File: src/rtl/piso_pkg.sv
// Shared types and helpers for the PISO serializer.
// PISO_PARITY_EN adds the ST_PARITY state.
package piso_pkg;

  typedef enum logic [1:0] {
    ST_IDLE,
    ST_SHIFT
`ifdef PISO_PARITY_EN
    , ST_PARITY
`endif
  } piso_state_t;

  // Bit counter width for a given word width; kept at least 1 bit wide.
  function automatic int unsigned cnt_width(input int unsigned w);
    return (w <= 2) ? 1 : $clog2(w);
  endfunction

endpackage

File: src/rtl/piso_bit_counter.sv
// Loadable down-counter with a zero flag; holds at zero rather than wrapping.
module piso_bit_counter #(
  parameter int unsigned Width = 2
) (
  input  logic             clk,
  input  logic             rst,
  input  logic             load,
  input  logic [Width-1:0] load_val,
  input  logic             dec,
  output logic [Width-1:0] count,
  output logic             zero
);

  logic [Width-1:0] cnt_q, cnt_d;

  always_comb begin
    cnt_d = cnt_q;
    if (load) begin
      cnt_d = load_val;
    end else if (dec && (cnt_q != '0)) begin
      cnt_d = cnt_q - Width'(1);
    end
  end

  always_ff @(posedge clk) begin
    if (rst) begin
      cnt_q <= '0;
    end else begin
      cnt_q <= cnt_d;
    end
  end

  assign count = cnt_q;
  assign zero  = (cnt_q == '0);

endmodule

File: src/rtl/piso_serializer.sv
// Parallel-in/serial-out serializer, MSB first, valid/ready load handshake.
// Define PISO_PARITY_EN to append an even-parity bit after each word.
module piso_serializer
  import piso_pkg::*;
#(
  parameter int unsigned WIDTH = 4
) (
  input  logic             clk,
  input  logic             rst,
  input  logic             load_valid,
  input  logic [WIDTH-1:0] din,
  output logic             load_ready,
  output logic             sout,
  output logic             sout_valid,
  output logic             frame_start,
  output logic             busy
);

  localparam int unsigned CntW = cnt_width(WIDTH);

  piso_state_t      state_q, state_d;
  logic [WIDTH-1:0] shreg_q, shreg_d;
  logic             frame_start_q;
  logic             accept;
  logic             cnt_dec;
  logic             cnt_zero;
  logic [CntW-1:0]  bitcnt;

`ifdef PISO_PARITY_EN
  logic parity_q, parity_d;
`endif

  // Ready only where a new word can start without a gap or an overwrite.
  always_comb begin
    load_ready = 1'b0;
    if (!rst) begin
      unique case (state_q)
        ST_IDLE:   load_ready = 1'b1;
`ifdef PISO_PARITY_EN
        ST_SHIFT:  load_ready = 1'b0;
        ST_PARITY: load_ready = 1'b1;
`else
        ST_SHIFT:  load_ready = cnt_zero;
`endif
        default:   load_ready = 1'b0;
      endcase
    end
  end

  assign accept  = load_valid && load_ready;
  assign cnt_dec = (state_q == ST_SHIFT) && !accept;

  always_comb begin
    state_d = state_q;
    shreg_d = shreg_q;
`ifdef PISO_PARITY_EN
    parity_d = parity_q;
`endif
    unique case (state_q)
      ST_IDLE: begin
        if (accept) state_d = ST_SHIFT;
      end
      ST_SHIFT: begin
        shreg_d = {shreg_q[WIDTH-2:0], 1'b0};
        if (cnt_zero) begin
`ifdef PISO_PARITY_EN
          state_d = ST_PARITY;
`else
          state_d = accept ? ST_SHIFT : ST_IDLE;
`endif
        end
      end
`ifdef PISO_PARITY_EN
      ST_PARITY: begin
        state_d = accept ? ST_SHIFT : ST_IDLE;
      end
`endif
      default: state_d = ST_IDLE;
    endcase
    if (accept) begin
      shreg_d = din;
`ifdef PISO_PARITY_EN
      parity_d = ^din;
`endif
    end
  end

  always_ff @(posedge clk) begin
    if (rst) begin
      state_q       <= ST_IDLE;
      shreg_q       <= '0;
      frame_start_q <= 1'b0;
`ifdef PISO_PARITY_EN
      parity_q      <= 1'b0;
`endif
    end else begin
      state_q       <= state_d;
      shreg_q       <= shreg_d;
      frame_start_q <= accept;
`ifdef PISO_PARITY_EN
      parity_q      <= parity_d;
`endif
    end
  end

  piso_bit_counter #(
    .Width(CntW)
  ) u_bit_counter (
    .clk     (clk),
    .rst     (rst),
    .load    (accept),
    .load_val(CntW'(WIDTH - 1)),
    .dec     (cnt_dec),
    .count   (bitcnt),
    .zero    (cnt_zero)
  );

  // Outputs decode registered state only.
  always_comb begin
    sout        = 1'b0;
    sout_valid  = 1'b0;
    frame_start = 1'b0;
    unique case (state_q)
      ST_IDLE: ;
      ST_SHIFT: begin
        sout        = shreg_q[WIDTH-1];
        sout_valid  = 1'b1;
        frame_start = frame_start_q;
      end
`ifdef PISO_PARITY_EN
      ST_PARITY: begin
        sout       = parity_q;
        sout_valid = 1'b1;
      end
`endif
      default: ;
    endcase
  end

  assign busy = (state_q != ST_IDLE);

  logic unused_bitcnt;
  assign unused_bitcnt = ^bitcnt;

endmodule

File: config.mk
export PLATFORM = ihp-sg13g2
export DESIGN_NAME = piso_serializer
export DESIGN_NICKNAME = d
export VERILOG_FILES = /design/src/rtl/piso_pkg.sv /design/src/rtl/piso_bit_counter.sv /design/src/rtl/piso_serializer.sv
export SDC_FILE = /design/constraint.sdc
export NUM_CORES = 1
export LEC_CHECK = 0
export BUFFER_PORTS_ARGS = -buffer_cell sg13g2_buf_2
export CAP_MARGIN = 20
export CORE_AREA = 18 18 81 84
export CTS_CLUSTER_DIAMETER = 200
export DETAILED_ROUTE_END_ITERATION = 10
export DIE_AREA = 0 0 99 102
export SETUP_SLACK_MARGIN = 0.1
export SLEW_MARGIN = 20
export SYNTH_ARGS = -nofsm -noshare
export SYNTH_HDL_FRONTEND = slang
export SYNTH_SLANG_ARGS = --single-unit
File: constraint.sdc
create_clock -name clk -period 1.1 [get_ports clk]
set_input_delay 0.22 -clock clk [delete_from_list [all_inputs] [get_ports clk]]
set_output_delay 0.22 -clock clk [all_outputs]
set_load 0.01 [all_outputs]
==> results of run 1 <==
==> tightest hold or removal path: cells and delay by family <==
| kind | cells | cell delay (ns) |
|---|---|---|
| AO/OA/AOI/OAI | 1 | 0.06 |
| AND/OR/NAND/NOR | 1 | 0.04 |
| buffers and inverters | 1 | 0.06 |
==> flip-flops by register name (all words and copies together) (netlist names) <==
signal and count:
frame_start_q 1, state_q 1, shreg_q 4, u_bit_counter.count 2
==> repair_timing <==
item                                    in CTS  in global routing
endpoints found under the setup margin       0                  6
gates resized for setup                      0                  4
setup buffers                                0                  2
==> Yosys cell counts <==
master	count	share of area [%]
sg13g2_dfrbpq_1	8	56
sg13g2_nor2_1	6	6.3
sg13g2_a221oi_1	4	8.4
sg13g2_o21ai_1	4	5.2
sg13g2_a21oi_1	3	3.9
sg13g2_nand2b_1	3	3.9
sg13g2_and2_1	2	2.6
sg13g2_buf_1	2	2.1
sg13g2_nand2_1	2	2.1
sg13g2_inv_1	1	0.78
sg13g2_nand2_2	1	1.6
sg13g2_nand3_1	1	1.3
sg13g2_nand3b_1	1	1.8
sg13g2_nor2b_1	1	1.3
sg13g2_nor3_1	1	1.3
sg13g2_tiehi	1	1.0
==> final timing paths <==
path	end	cells after the start	slack, ns	from
setup / recovery	load_ready	3	0.15	u_bit_counter.count[0]$_SDFFE_PP0P_
hold reg to reg	shreg_q[0]$_SDFFE_PP0P_	2	0.31	shreg_q[0]$_SDFFE_PP0P_
hold / removal	shreg_q[0]$_SDFFE_PP0P_	3	0.25	din[0]
setup reg to reg	shreg_q[1]$_SDFFE_PP0P_	4	0.18	u_bit_counter.count[0]$_SDFFE_PP0P_
==> cell type report <==
cell class              instances  area share [%]
multi-input cells              29            30.7
flip-flops and latches          8            43.4
inverters                       1           0.598
tie cells                       8            6.37
clock buffers                   3            2.99
repair buffers                 17            15.9
==> metrics by stage <==
step	area, um2	worst slack, ns	util [%]	std cells
global route	911	0.0616	22.7	66
detailed placement	860	0.152	21.4	61
finish	911	0.146	22.7	66
global placement	860	0.212	21.4	61
CTS	887	0.116	22.1	64
floorplan	746	0.261	-	48
==> layer usage <==
layer | GRT usage (%) | part of all wire (%) | routed length, um
Metal5 | 0 | 0 | 0
Metal4 | 0 | 1.6 | 23
Metal2 | 4.80 | 49 | 685
Metal3 | 4.20 | 49 | 689
==> power groups by stage <==
| stage | clock [mW] | sequential, mW | combinational (mW) |
|---|---|---|---|
| 2_1_floorplan | 0 | 0.430 | 0.0366 |
| 3_3_place_gp | 0 | 0.430 | 0.0624 |
| 3_5_place_dp | 0 | 0.431 | 0.0650 |
| 4_1_cts | 0.124 | 0.426 | 0.0653 |
| 5_1_grt | 0.139 | 0.429 | 0.0792 |
| 6_report | 0.120 | 0.427 | 0.0688 |
==> placed cells by master (no fill, tap or decap) <==
master / n
sg13g2_nor2_1: 6
sg13g2_inv_1: 1
sg13g2_nand3b_1: 1
sg13g2_buf_1: 5
sg13g2_nand2_2: 1
sg13g2_a221oi_1: 4
sg13g2_nand2b_1: 3
sg13g2_tiehi: 8
sg13g2_and2_1: 2
sg13g2_nand2_1: 2
sg13g2_dfrbpq_1: 6
sg13g2_a21oi_1: 3
sg13g2_nor2b_2: 1
sg13g2_nor3_1: 1
sg13g2_nand3_1: 1
sg13g2_buf_2: 15
sg13g2_dfrbpq_2: 2
sg13g2_o21ai_1: 4
==> kinds of logic after synthesis <==
family                 after synthesis
AND/OR/NAND/NOR                     18
flip-flops                           8
buffers and inverters                3
AO/OA/AOI/OAI                       11
other                                1
==> results.cfg, run 1 <==
[synth]
synthMuxAreaShare_pct = 0
postSynthCellCount = 41
post_synth_and_or_nand_nor_area_fraction_pct = 22.2
syn-cell-area_um2 = 695
synth_cell_type_count = 16
synth_comb_area_leader = simple AND/OR/NAND/NOR gates
syn_warnings = 1
synth_compound_gate_area_share_pct = 17.5
avg_cell_area_syn_um2 = 16.9
ys_ff_latch = 8
seq_total_area_yosys_pct = 56.4
synth_xor_area_share_pct = 0

[critical_path]
crit_chain = o21ai_1, nor2b_2, buf_2
critPathRequiredTime_ns = 0.88
critical-path-slowest-cell = sg13g2_dfrbpq_2
critical-path-top-delay-family = flip-flops
cp.arrival_ns = 0.73
crit_fanout = 5
timing.critical_path.to_type = primary output
critPathLaunchType = flip-flop
critPathBufInv = 1
largest_stage_delay_on_the_critical_path_ns = 0.21
criticalPathCategory = reg2out

[layout]
drive_gt1_share_pct = 28.8
fillerInstances = 297
area.growth.synth_to_final_pct = 31.1
fin_nets = 75
ant_diodes = 0
area.sequential_um2 = 396
multiInputGateArea_um2 = 279

[clocking]
cts_tree = built
cts-root-to-sink-buffers = 2
number_of_cts_inserted_buffers = 3
cts_hold_repair.buffers = 0
clock-sinks = 8
clock_tree.htree_level_count = 1
buffer_type_at_the_clock_tree_root = sg13g2_buf_2
worstSkewPairLatency_ns = 0.16
clkTransAtPathRegs_ns = 0.05

[pwr]
post-layout-total-power_uw = 616
net_switching_uw = 110
power.ir.vdd_worst_mv = 3.26
fraction_of_power_spent_switching_nets_pct = 17.9
power.density_cell_area_nw_per_um2 = 677
comb_power_share_pct = 11.2
sequentialPowerShare_pct = 69.3
cell_internal_pwr_uw = 506
power.leakage_nw = 194
clock_power_share_pct = 19.5

[floorplanning]
n_tap_cell = 0
die_h_um = 102
die_area_um2 = 10100
fp-row-count = 17
die_x_um = 99
io_pins = 12
fp.coreArea_um2 = 4010
start_util_pct = 17.3

[timing]
clock_skew_ns = 0.00480
rsz0062_at_grt = true
tns_ns = 0
slew_violations = 0
transition_time_of_the_tightest_slew_check_pin_ns = 0.144
finalHoldWorstSlack_ns = 0.249
min_period_ns = 0.954
fanout_violations = 0
report.final.hold_viol_count = 0
timing.final.crit_share_pct = 86.7
slew_headroom_pct = 94.3
finalSetupViolCount = 0
clock.fmax_ghz = 1.05

[drt]
post_route_drc_violation_count = 0
drt_first_iter_violations = 23
num_vias = 340
wl_per_cell_um = 21.2
drt_pass1_iterations = 4
number_of_vias_per_cell_after_detailed_routing = 5.15
totalWireLength_um = 1400
postRouteAntennaNets = 0

[placement]
buffer_ports.inserted = 11
finalWeightedCongestion = 0.471

[worst_hold_path]
type_of_the_most_critical_hold_path = in2reg

[job]
cap_violations = 0

[status]
status = finished clean

[grt]
grt_antenna_before_repair = 0
grt_first_pass_wirelength_um = 2320
global_route.overflow_total = 0
grt_start_max_net_pins = 9
grt_pass1_vias = 370
track_usage_pct = 2.24
(Power assumes the default switching activity.)
==> inputs of run 2 (changes only) <==
--- a/config.mk
+++ b/config.mk
@@ -6,11 +6,14 @@
 export NUM_CORES = 1
 export LEC_CHECK = 0
 export BUFFER_PORTS_ARGS = -buffer_cell sg13g2_buf_2
-export CAP_MARGIN = 20
+export CAP_MARGIN = 10
+export CELL_PAD_IN_SITES_DETAIL_PLACEMENT = 0
+export CELL_PAD_IN_SITES_GLOBAL_PLACEMENT = 1
 export CORE_AREA = 18 18 81 84
 export CTS_CLUSTER_DIAMETER = 200
 export DETAILED_ROUTE_END_ITERATION = 10
 export DIE_AREA = 0 0 99 102
+export PLACE_DENSITY_LB_ADDON = 0.1
 export SETUP_SLACK_MARGIN = 0.1
 export SLEW_MARGIN = 20
 export SYNTH_ARGS = -nofsm -noshare
==> results.cfg, run 2 (same netlist as run 1, synthesis figures left out) <==
[floorplanning]
n_tap_cell = 0
fp-row-count = 17
die_h_um = 102
start_util_pct = 17.3
io_pins = 12
die_area_um2 = 10100
fp.coreArea_um2 = 4010
die_x_um = 99

[layout]
instances_no_fill = 63
largest_register = shreg_q
final_core_util_pct = 22.1
most-common-layout-cells = sg13g2_buf_2 (16), sg13g2_tiehi (8), sg13g2_dfrbpq_1 (7)
fin_nets = 72
flip_flop_count_of_the_largest_register_after_layout = 4
fillerInstances = 305
drive_gt1_share_pct = 28.6
area.growth.synth_to_final_pct = 27.4
layout.cells.most_common = sg13g2_buf_2
ant_diodes = 0

[job]
cap_violations = 0

[worst_hold_path]
hold_start = din[0]
type_of_the_most_critical_hold_path = in2reg

[pwr]
power.ir.vdd_worst_mv = 3.16
power.density_cell_area_nw_per_um2 = 690
power.leakage_nw = 194

[drt]
totalWireLength_um = 1450
post_route_drc_violation_count = 0
number_of_vias_per_cell_after_detailed_routing = 5.25
postRouteAntennaNets = 0
drt_first_iter_violations = 11
drt_pass1_iterations = 2
num_vias = 331
wl_per_cell_um = 23.0

[timing]
clock_skew_ns = 0.00594
finalHoldWorstSlack_ns = 0.243
min_period_ns = 0.930
slew_headroom_pct = 93.1
finalWorstSetupSlack_ns = 0.170
timing.final.crit_share_pct = 84.5
slew_violations = 0
rsz0062_at_grt = false
tns_ns = 0
clock.fmax_ghz = 1.08
finalSetupViolCount = 0
fanout_violations = 0
transition_time_of_the_tightest_slew_check_pin_ns = 0.173
report.final.hold_viol_count = 0

[grt]
grt_antenna_before_repair = 0
grt_start_max_net_pins = 9
global_route.overflow_total = 0
grt_pass1_vias = 378
grt_first_pass_wirelength_um = 2330
track_usage_pct = 2.28

[placement]
placed_cells_incl_taps = 60
buffer_ports.inserted = 11
finalWeightedCongestion = 0.476
pre_cts_slack_ns = 0.140
dp_hpwl_um = 1150

[critical_path]
crit_fanout = 8
largest_stage_delay_on_the_critical_path_ns = 0.25
crit_chain = o21ai_1, nor2b_1, buf_2
critPathRequiredTime_ns = 0.88
r2r-start = state_q[0]$_SDFFE_PP0P_
critPathBufInv = 1
timing.critical_path.to_type = primary output
critical-path-slowest-cell = sg13g2_dfrbpq_1
critical-path-top-delay-family = flip-flops
crit_path_start = state_q[0]$_SDFFE_PP0P_
criticalPathCategory = reg2out
reg2reg_setup_slack_ns = 0.19
cp.arrival_ns = 0.71
critPathLaunchType = flip-flop

[clocking]
clock_tree.htree_level_count = 1
cts_tree = built
worstSkewPairLatency_ns = 0.15
cts-root-to-sink-buffers = 2
number_of_cts_inserted_buffers = 3
clkTransAtPathRegs_ns = 0.05
buffer_type_at_the_clock_tree_root = sg13g2_buf_2
clock-sinks = 8

[status]
status = finished clean
## run 2: changes by cell type in the layout (fill, tap and decap cells not counted)
cell / change
sg13g2_dfrbpq_1: +1
sg13g2_dfrbpq_2: -1
sg13g2_nor2b_1: +1
sg13g2_nor2b_2: -1
sg13g2_buf_1: -4
sg13g2_buf_2: +1
## run 2: routing by layer
layer   wire length [um]  GRT usage [%]
Metal5                 0              0
Metal4                 2              0
Metal3               727           3.75
Metal2               717           5.55
## run 2: worst paths after layout
| check | cells after the start | to |
|---|---|---|
| min reg2reg | 2 | u_bit_counter.count[1]$_SDFFE_PP0P_ |
| max reg2reg | 4 | shreg_q[3]$_SDFFE_PP0P_ |
| min | 3 | shreg_q[0]$_SDFFE_PP0P_ |
| max | 3 | load_ready |
## run 2: metrics by stage
step / cell area, um2 / power [mW]
6_report: 885 / 0.611
5_1_grt: 885 / 0.645
4_1_cts: 880 / 0.617
3_5_place_dp: 853 / 0.497
3_3_place_gp: 853 / 0.499
2_1_floorplan: 746 / 0.467
## run 2: layout make-up
cell class	count	area (um2)	area share, %
sequential	8	394	44.5
multi-input combinational	29	276	31.1
timing repair buffer	14	125	14.1
tie	8	58.1	6.56
clock buffer	3	27.2	3.07
inverter	1	5.44	0.615
## run 2: what timing repair did
action | 4_1_cts | 5_1_grt
endpoints found under the hold margin | 0 | 0
setup buffers | 0 | 0
endpoints found under the setup margin | 0 | 6
resized for setup | 0 | 3
hold buffers | 0 | 0
## run 2: worst min-delay path, delay by kind of cell
kind | cells | cell delay (ns)
AO/OA/AOI/OAI | 1 | 0.05
AND/OR/NAND/NOR | 1 | 0.04
buffers and inverters | 1 | 0.06
## run 2: power breakdown
part | internal, mW | switching, mW | total, mW
clock | 0.0540 | 0.0644 | 0.119
combinational | 0.0301 | 0.0334 | 0.0636
sequential | 0.418 | 0.0104 | 0.428
